### src/rtl/fetch_seq_if.sv
// Producer/consumer bundle between the fetch sequencer, program memory
// and the microcode decoder.
interface fetch_seq_if #(
  parameter int ADDR_W = 16
);
  logic              mem_req;
  logic [ADDR_W-1:0] mem_addr;
  logic              mem_ack;
  logic [7:0]        mem_data;
  logic [7:0]        insn;
  logic [7:0]        d1;
  logic [7:0]        d2;
  logic [7:0]        d3;
  logic [2:0]        is;
  logic              exec;
  logic [1:0]        len;
  logic              pc_lrc;
  logic              pc_ini;
  logic              pc_cub;
  logic [ADDR_W-1:0] jmp_addr;
  logic [ADDR_W-1:0] pc;
  logic              ovf;

  modport master (
    output mem_req, mem_addr, insn, d1, d2, d3, is, exec, pc, ovf,
    input  mem_ack, mem_data, len, pc_lrc, pc_ini, pc_cub, jmp_addr
  );

  modport slave (
    input  mem_req, mem_addr, insn, d1, d2, d3, is, exec, pc, ovf,
    output mem_ack, mem_data, len, pc_lrc, pc_ini, pc_cub, jmp_addr
  );
endinterface

### src/rtl/fetch_seq.sv
// Instruction fetch and step sequencer: reads opcode plus up to three operand
// bytes over a req/ack bus, then steps the decoder through micro-steps 0..7.
module fetch_seq #(
  parameter int                ADDR_W   = 16,
  parameter logic [ADDR_W-1:0] RESET_PC = '0
) (
  input logic         clk,
  input logic         rst,
  fetch_seq_if.master bus
);

  typedef enum logic [1:0] {FETCH, DECODE, OPERAND, EXEC} state_t;

  state_t            state;
  logic [ADDR_W-1:0] pc_q;
  logic [7:0]        insn_q;
  logic [7:0]        d1_q;
  logic [7:0]        d2_q;
  logic [7:0]        d3_q;
  logic [2:0]        is_q;
  logic              exec_q;
  logic              req_q;
  logic              ovf_q;
  logic [1:0]        k;
  logic [1:0]        n;
  logic              take;

  // An ack only counts while our own request is outstanding.
  assign take = req_q && bus.mem_ack;

  always_ff @(posedge clk or negedge rst) begin
    if (!rst) begin
      state  <= FETCH;
      pc_q   <= RESET_PC;
      insn_q <= 8'h00;
      d1_q   <= 8'h00;
      d2_q   <= 8'h00;
      d3_q   <= 8'h00;
      is_q   <= 3'd0;
      exec_q <= 1'b0;
      req_q  <= 1'b0;
      ovf_q  <= 1'b0;
      k      <= 2'd0;
      n      <= 2'd0;
    end else begin
      case (state)
        FETCH: begin
          // Only reset lands here with the request still low.
          if (!req_q) begin
            req_q <= 1'b1;
          end else if (take) begin
            insn_q <= bus.mem_data;
            d1_q   <= 8'h00;
            d2_q   <= 8'h00;
            d3_q   <= 8'h00;
            pc_q   <= pc_q + ADDR_W'(1);
            k      <= 2'd0;
            req_q  <= 1'b0;
            state  <= DECODE;
          end
        end
        DECODE: begin
          if (bus.len == 2'd0) begin
            is_q   <= 3'd0;
            exec_q <= 1'b1;
            state  <= EXEC;
          end else begin
            n     <= bus.len;
            req_q <= 1'b1;
            state <= OPERAND;
          end
        end
        OPERAND: begin
          if (take) begin
            case (k)
              2'd0:    d1_q <= bus.mem_data;
              2'd1:    d2_q <= bus.mem_data;
              default: d3_q <= bus.mem_data;
            endcase
            pc_q <= pc_q + ADDR_W'(1);
            k    <= k + 2'd1;
            if ((k + 2'd1) == n) begin
              req_q  <= 1'b0;
              is_q   <= 3'd0;
              exec_q <= 1'b1;
              state  <= EXEC;
            end
          end
        end
        EXEC: begin
          if (bus.pc_lrc) begin
            pc_q   <= bus.jmp_addr;
            is_q   <= 3'd0;
            exec_q <= 1'b0;
            req_q  <= 1'b1;
            state  <= FETCH;
          end else if (bus.pc_ini) begin
            is_q   <= 3'd0;
            exec_q <= 1'b0;
            req_q  <= 1'b1;
            state  <= FETCH;
          end else begin
            if (bus.pc_cub) begin
              pc_q <= pc_q + ADDR_W'(1);
            end
            // Running off the last step aborts the instruction and sticks ovf.
            if (is_q == 3'd7) begin
              ovf_q  <= 1'b1;
              is_q   <= 3'd0;
              exec_q <= 1'b0;
              req_q  <= 1'b1;
              state  <= FETCH;
            end else begin
              is_q <= is_q + 3'd1;
            end
          end
        end
        default: begin
          state <= FETCH;
        end
      endcase
    end
  end

  assign bus.mem_req  = req_q;
  assign bus.mem_addr = pc_q;
  assign bus.insn     = insn_q;
  assign bus.d1       = d1_q;
  assign bus.d2       = d2_q;
  assign bus.d3       = d3_q;
  assign bus.is       = is_q;
  assign bus.exec     = exec_q;
  assign bus.pc       = pc_q;
  assign bus.ovf      = ovf_q;

endmodule

### src/flat_wrapper.sv
// flat-port wrapper written by rule: the top's interface ports become plain ports
module fetch_seq_flat 
#(
  parameter int                ADDR_W   = 16,
  parameter logic [ADDR_W-1:0] RESET_PC = '0
)
  (clk, rst, bus_mem_req, bus_mem_addr, bus_insn, bus_d1, bus_d2, bus_d3, bus_is, bus_exec, bus_pc, bus_ovf, bus_mem_ack, bus_mem_data, bus_len, bus_pc_lrc, bus_pc_ini, bus_pc_cub, bus_jmp_addr);
  fetch_seq_if #(.ADDR_W(ADDR_W)) bus_i ();
  input logic clk;
  input logic rst;
  output wire logic [$bits(bus_i.mem_req)-1:0] bus_mem_req;
  output wire logic [$bits(bus_i.mem_addr)-1:0] bus_mem_addr;
  output wire logic [$bits(bus_i.insn)-1:0] bus_insn;
  output wire logic [$bits(bus_i.d1)-1:0] bus_d1;
  output wire logic [$bits(bus_i.d2)-1:0] bus_d2;
  output wire logic [$bits(bus_i.d3)-1:0] bus_d3;
  output wire logic [$bits(bus_i.is)-1:0] bus_is;
  output wire logic [$bits(bus_i.exec)-1:0] bus_exec;
  output wire logic [$bits(bus_i.pc)-1:0] bus_pc;
  output wire logic [$bits(bus_i.ovf)-1:0] bus_ovf;
  input wire logic [$bits(bus_i.mem_ack)-1:0] bus_mem_ack;
  input wire logic [$bits(bus_i.mem_data)-1:0] bus_mem_data;
  input wire logic [$bits(bus_i.len)-1:0] bus_len;
  input wire logic [$bits(bus_i.pc_lrc)-1:0] bus_pc_lrc;
  input wire logic [$bits(bus_i.pc_ini)-1:0] bus_pc_ini;
  input wire logic [$bits(bus_i.pc_cub)-1:0] bus_pc_cub;
  input wire logic [$bits(bus_i.jmp_addr)-1:0] bus_jmp_addr;
  assign bus_mem_req = bus_i.mem_req;
  assign bus_mem_addr = bus_i.mem_addr;
  assign bus_insn = bus_i.insn;
  assign bus_d1 = bus_i.d1;
  assign bus_d2 = bus_i.d2;
  assign bus_d3 = bus_i.d3;
  assign bus_is = bus_i.is;
  assign bus_exec = bus_i.exec;
  assign bus_pc = bus_i.pc;
  assign bus_ovf = bus_i.ovf;
  assign bus_i.mem_ack = bus_mem_ack;
  assign bus_i.mem_data = bus_mem_data;
  assign bus_i.len = bus_len;
  assign bus_i.pc_lrc = bus_pc_lrc;
  assign bus_i.pc_ini = bus_pc_ini;
  assign bus_i.pc_cub = bus_pc_cub;
  assign bus_i.jmp_addr = bus_jmp_addr;
  fetch_seq #(.ADDR_W(ADDR_W), .RESET_PC(RESET_PC)) u_core (.clk(clk), .rst(rst), .bus(bus_i));
endmodule
### config.mk
export PLATFORM = asap7
export DESIGN_NAME = fetch_seq_flat
export DESIGN_NICKNAME = d
export VERILOG_FILES = /design/src/rtl/fetch_seq_if.sv /design/src/rtl/fetch_seq.sv /design/src/flat_wrapper.sv
export SDC_FILE = /design/constraint.sdc
export NUM_CORES = 1
export LEC_CHECK = 0
export ABC_AREA = 1
export BUFFER_PORTS_ARGS = -buffer_cell BUFx2_ASAP7_75t_R
export CAP_MARGIN = 40
export CORE_ASPECT_RATIO = 0.75
export CORE_UTILIZATION = 25
export CORNER = WC
export DETAILED_ROUTE_END_ITERATION = 7
export MAX_ROUTING_LAYER = M5
export PLACE_DENSITY = 0.45
export SLEW_MARGIN = 0
export SYNTH_ARGS = -nofsm -noshare
export SYNTH_HDL_FRONTEND = slang
export SYNTH_SLANG_ARGS = --single-unit
### constraint.sdc
# times in ps, capacitances in fF
create_clock -name clk -period 430 [get_ports clk]
set_input_delay 43 -clock clk [delete_from_list [all_inputs] [get_ports clk]]
set_output_delay 43 -clock clk [all_outputs]
set_load 1 [all_outputs]
==> results of run 1 <==
-- registers in the layout, indices dropped and copies added (netlist names) --
name	flops
u_core.n	2
u_core.bus.ovf	1
u_core.bus.is	3
u_core.k	2
u_core.bus.d1	8
u_core.bus.d2	8
u_core.bus.d3	8
u_core.bus.exec	1
u_core.state	2
u_core.bus.insn	8
u_core.bus.mem_req	1
u_core.bus.mem_addr	16
-- kinds of logic (layout without fill, tap and decap cells) --
| logic type | count (synthesis) | in the layout |
|---|---|---|
| and+or+nand+nor | 119 | 119 |
| other | 1 | 60 |
| DFF | 60 | 60 |
| AOI/OAI and AO/OA | 105 | 105 |
| xor gates and xnor gates | 4 | 4 |
| buffers and inverters | 113 | 236 |
-- synthesized netlist by cell type, types with 2 or more instances --
master / count / area, um^2
INVx1: 72 / 3.15
DFFASRHQNx1: 60 / 22.7
AO21x1: 52 / 4.55
NOR2x1: 43 / 3.76
NAND2x1: 32 / 2.80
OAI21x1: 21 / 2.45
BUFx2: 19 / 1.39
AOI21x1: 18 / 2.10
AND3x1: 16 / 1.40
AND2x2: 6 / 0.525
BUFx6f: 6 / 0.875
INVx2: 6 / 0.350
NAND3x1: 6 / 0.962
OA21x2: 6 / 0.612
BUFx3: 5 / 0.437
NOR2x2: 5 / 0.729
NAND2x2: 3 / 0.437
OAI22x1: 3 / 0.437
XNOR2x2: 3 / 0.481
AND2x4: 2 / 0.292
AO32x1: 2 / 0.233
AOI22x1: 2 / 0.292
INVx3: 2 / 0.146
INVx4: 2 / 0.175
NOR3x1: 2 / 0.321
-- worst paths after layout --
check | end | start | slack [ps] | cells past startpoint
max | u_core.bus.mem_addr[12]$_DFFE_PN0P_ | u_core.state[0]$_DFFE_PN0P_ | 19 | 7
min | u_core.bus.mem_addr[7]$_DFFE_PN0P_ | bus_jmp_addr[7] | 8 | 4
max reg2reg | u_core.bus.mem_addr[12]$_DFFE_PN0P_ | u_core.state[0]$_DFFE_PN0P_ | 19 | 7
min reg2reg | u_core.bus.ovf$_DFFE_PN0P_ | u_core.bus.ovf$_DFFE_PN0P_ | 85 | 1
max in group asynchronous | u_core.bus.is[1]$_DFFE_PN0P_ | rst | 300 | 4
min in group asynchronous | u_core.bus.mem_addr[15]$_DFFE_PN0P_ | rst | 8 | 3
-- per-stage QoR --
| step | setup WS, ps | utilization [%] | cell area, um^2 | power (mW) |
|---|---|---|---|---|
| floorplan | 37.9 | - | 55.5 | 0.559 |
| global placement | 26.6 | 30.7 | 63.8 | 0.644 |
| detailed placement | 21.0 | 30.7 | 63.8 | 0.645 |
| CTS | 15.8 | 32.2 | 66.9 | 0.761 |
| global route | 6.36 | 32.5 | 67.5 | 0.791 |
| finish | 19.0 | 32.5 | 67.5 | 0.752 |
-- routing by layer --
metal / vias up / part of all wire, % / track usage (%)
M1: 1529 / - / -
M2: 2146 / 43 / 12.9
M3: 203 / 44 / 10.0
M4: 88 / 6.5 / 2.07
M5: 0 / 6.0 / 2.34
M6: 0 / 0 / -
M7: - / 0 / -
-- timing repair --
item,4_1_cts,5_1_grt
hold buffers,16,6
gates resized for setup,0,1
setup endpoints to repair,0,1
hold endpoints to repair,44,6
-- critical path: stages (launching register included) --
cell and delay (ps):
DFFASRHQNx1 110, BUFx2 54, NAND2x2 43, NAND2x2 28, NAND2x2 34, BUFx2 57
NOR3x1 35, NOR2x1 22
-- report_power, final --
part	switching (mW)	leakage, nW	internal [mW]
clock	0.0494	33.9	0.0615
combinational	0.236	487	0.178
sequential	0.0310	132	0.196
total	0.316	653	0.436
-- final cells by class --
cell class	instances	area, um^2
Tap cell	92	2.68
Sequential cell	60	22.7
Inverter	82	3.82
Tie cell	60	2.62
Fill cell	1064	140
Timing Repair Buffer	138	10.2
Clock buffer	14	1.78
Multi-Input combinational cell	228	23.5
Clock inverter	2	0.146
==> metrics.cfg, run 1 <==
[clock_network]
cts.sinks=60
cts_tree=built
htree_levels=3
clkTransAtPathRegs_ps=34
cts_made_buffers=9
clock_path_buffers=2
post-cts-setup-buffers=0
clock_latency_ps=91
root_buffer=BUFx4

[timing]
worst_pin_slew_ps=120
tns_ps=0
finalMaxSlewViolations=0
rsz0062_at_grt=no
slew_headroom_pct=62.6
post-route-period-util_pct=95.6
hold_viol=0
finalCriticalPeriod_ps=411
clock_skew_ps=6.63
fmax_mhz=2430
setup_viol=0
worst_hold_slack_ps=7.75

[layout]
final_nets=611
final_cells=676
final_cell_mix=BUFx2 (134), INVx1 (72), DFFASRHQNx1 (60), TIEHIx1 (60), AO21x1 (52)
n_antenna_cell=0
area_growth_pct=27.5
drive_gt1_share_pct=33.2
layout_commonest_cell=BUFx2

[critical_path]
endpoint_kind=flop
arrival_ps=476
cp_max_fo=7
cp_data_required_time_ps=495
crit_type=reg -> reg
startpoint_type=flop

[detailed_routing]
vias=3966
avgViaCountPerCell=5.87
routed_wl_um=1210
drt_iter0_drc=42
drc=0
firstDrtPassIters=4
wl_m3_um=534
detailroute.wirelength.m4_um=78
m2Wirelength_um=521
ant_nets=0
wire_per_inst_um=1.78

[synth]
synth_compound_area_share_pct=20.5
synth-simple-area-share_pct=22.5
synthArstFlopShare_pct=100
ys_ff_latch=60
ys_seq_area_share_pct=43.0
synthFlopType=DFFASRHQNx1
ys_warn_count=1
synthAdderAreaFrac_pct=0
synth_comb_area_leader=simple AND/OR/NAND/NOR gates
ys_types=33
synth.cell_area_um2=53.0
synth-xor-area-share_pct=1.21
avgSynthCellArea_um2=0.132
synth_cells=402

[place]
placed_cells=638
gp_congestion=0.589
dpl.hpwl_um=919
port_buffers=101

[run_status]
status=finished clean

[die]
fp.coreArea_um2=208
die_w_um=18.8
die_h_um=14.6
start_util_pct=25.5
num_rows=46
dieArea_um2=275
io_pins=102

[power_and_ir_drop]
ir_drop_mv=2.06
leakagePower_nw=653
p_per_area_nw_per_um2=11100

[flow_run]
drv_cap=0

[global_routing]
overflow=0
grt_start_max_net_pins=29
grt_pass1_wl_um=1910
grt_pass1_vias=3803
track_usage_pct=7.23

[worst_hold_path]
holdCritPathClass=in -> reg

(Power assumes the default switching activity.)
==> run 2: changes to the inputs <==
ABC_AREA = not set   (was 1)
GPL_TIMING_DRIVEN = 0   (was not set)
==> metrics.cfg, run 2 <==
[detailed_routing]
wire_per_inst_um=2.01
drt_iter0_drc=105
firstDrtPassIters=4
vias=4317
ant_nets=0
routed_wl_um=1350
drc=0
avgViaCountPerCell=6.42

[synth]
synth_cells=376
ys_warn_count=1
synth_compound_area_share_pct=22.6
synth.cell_area_um2=49.3
ys_ff_latch=60
avgSynthCellArea_um2=0.131
synth_most_common_cell=INVx1
synthArstFlopShare_pct=100
ys_types=34
synthFlopType=DFFASRHQNx1
synth.area.top_cells=DFFASRHQNx1 (46%), AO21x1 (9.8%), AND3x1 (6.9%)
synth_commonest_cells=INVx1 (65), DFFASRHQNx1 (60), AO21x1 (55), AND3x1 (39), BUFx2 (36)
ys_seq_area_share_pct=46.1
synth_top_area_share_pct=46.1
synth-simple-area-share_pct=19.2
synth_comb_area_leader=compound AO/OA/AOI/OAI gates
synth_top_area_cell=DFFASRHQNx1
synth-xor-area-share_pct=0.325
synthAdderAreaFrac_pct=0

[layout]
fin_util_pct=34.9
n_antenna_cell=0
final_cell_mix=BUFx2 (163), INVx1 (64), DFFASRHQNx1 (60), TIEHIx1 (60), AO21x1 (55)
layout_commonest_cell=BUFx2
seq_area_um2=22.7
post-route-cell-area_um2=67.0
drive_gt1_share_pct=38.4
multi_input_area_um2=21.0
area_growth_pct=35.8
final_nets=611
n_fill_cell=1000
largest_reg_flops=16

[clock_network]
cts_made_buffers=9
root_buffer=BUFx4
clock_path_buffers=2
clock_latency_ps=91
clkTransAtPathRegs_ps=32
cts.sinks=60
htree_levels=3
cts_tree=built

[critical_path]
cp_data_required_time_ps=492
path_common_cell=BUFx2
worstPathCellList=BUFx2 -> AND3x1 -> BUFx2 -> NAND2x1 -> AO21x1
slowest_stage=DFFASRHQNx1
r2r_slack_ps=8
startpoint_type=flop
cp_max_fo=10
cp_slowest_stage_delay_ps=121
endpoint_kind=flop
arrival_ps=484
crit_type=reg -> reg

[power_and_ir_drop]
p_per_area_nw_per_um2=11400
leakagePower_nw=681
ir_drop_mv=2.75

[global_routing]
grt_start_max_net_pins=30
grt_pass1_vias=3851
track_usage_pct=8.22
grt_pass1_wl_um=2010
overflow=0

[place]
port_buffers=101
place_area_um2=62.5
gp_congestion=0.588
dpl.hpwl_um=1020

[die]
fp.coreArea_um2=192
dieArea_um2=258
start_util_pct=25.7
die_w_um=18.2
num_rows=44
io_pins=102
die_h_um=14.2

[worst_hold_path]
holdCritPathClass=in -> reg

[timing]
finalMaxSlewViolations=0
finalCriticalPeriod_ps=422
hold_viol=0
fmax_mhz=2370
post-route-period-util_pct=98.2
slew_headroom_pct=66.6
setup_viol=0
clock_skew_ps=6.23
rsz0062_at_grt=yes
worst_pin_slew_ps=107

[flow_run]
drv_cap=0

[run_status]
status=finished clean

## run 2: what timing repair did
| action | CTS | global route |
|---|---|---|
| setup buffers | 10 | 6 |
| pin swaps | 0 | 5 |
| hold endpoints to repair | 66 | 8 |
| gates resized for setup | 9 | 4 |
| setup endpoints to repair | 11 | 33 |
| hold buffers | 8 | 8 |
## run 2: per-stage QoR
| step | setup TNS [ps] | worst slack (ps) | total power, mW | std cells | hold WS [ps] |
|---|---|---|---|---|---|
| floorplan | 0 | 6.07 | 0.516 | 435 | 14.8 |
| global placement | -212 | -31.9 | 0.635 | 624 | 83.4 |
| detailed placement | -198 | -32.6 | 0.638 | 626 | 45.3 |
| CTS | 0 | 2.03 | 0.763 | 659 | 0.259 |
| global route | -89.1 | -6.66 | 0.796 | 672 | 0.686 |
| finish | 0 | 7.69 | 0.761 | 672 | 4.66 |
## run 2: logic make-up (layout without fill, tap and decap cells)
family / Yosys count / in the layout
DFF: 60 / 60
other: 1 / 60
AOI/OAI and AO/OA: 107 / 107
xor gates and xnor gates: 1 / 1
and+or+nand+nor: 103 / 103
buffers and inverters: 104 / 253
## run 2: where the power goes
part | switching [mW] | internal (mW) | total (mW) | leakage, nW
clock network | 0.0480 | 0.0601 | 0.108 | 33.4
registers | 0.0347 | 0.204 | 0.239 | 137
logic | 0.206 | 0.207 | 0.414 | 510
total | 0.289 | 0.471 | 0.761 | 681
## run 2: worst paths after layout
path / start / cells past startpoint / to
setup / recovery: u_core.state[0]$_DFFE_PN0P_ / 5 / u_core.bus.d2[1]$_DFFE_PN0P_
hold / removal: bus_mem_data[0] / 3 / u_core.bus.insn[0]$_DFFE_PN0P_
setup reg to reg: u_core.state[0]$_DFFE_PN0P_ / 5 / u_core.bus.d2[1]$_DFFE_PN0P_
hold reg to reg: u_core.bus.ovf$_DFFE_PN0P_ / 1 / u_core.bus.ovf$_DFFE_PN0P_
max in group asynchronous: rst / 4 / u_core.bus.d2[4]$_DFFE_PN0P_
min in group asynchronous: rst / 4 / u_core.bus.insn[6]$_DFFE_PN0P_
## run 2: layout make-up
type	instances	share of cell area [%]
well taps	88	3.83
repair buffers	135	15.5
clock buffers	14	2.61
clock inverters	2	0.240
plain buffers	37	4.40
inverters	65	4.27
tie cells	60	3.92
multi-input cells	211	31.3
flip-flops and latches	60	34.0
## run 2: critical path, delay by kind of cell (launching register included)
kind	cells	cell delay [ps]
flops	1	121
buf+inv	2	118
simple gates	2	105
compound gates	1	46
## run 2: routing by layer
| metal | GRT usage (%) | routed length [um] | vias up |
|---|---|---|---|
| M7 | - | 0 | - |
| M6 | - | 0 | 0 |
| M5 | 2.43 | 85 | 0 |
| M4 | 2.38 | 93 | 89 |
| M3 | 10.7 | 570 | 278 |
| M2 | 15.8 | 604 | 2350 |
| M1 | - | - | 1600 |
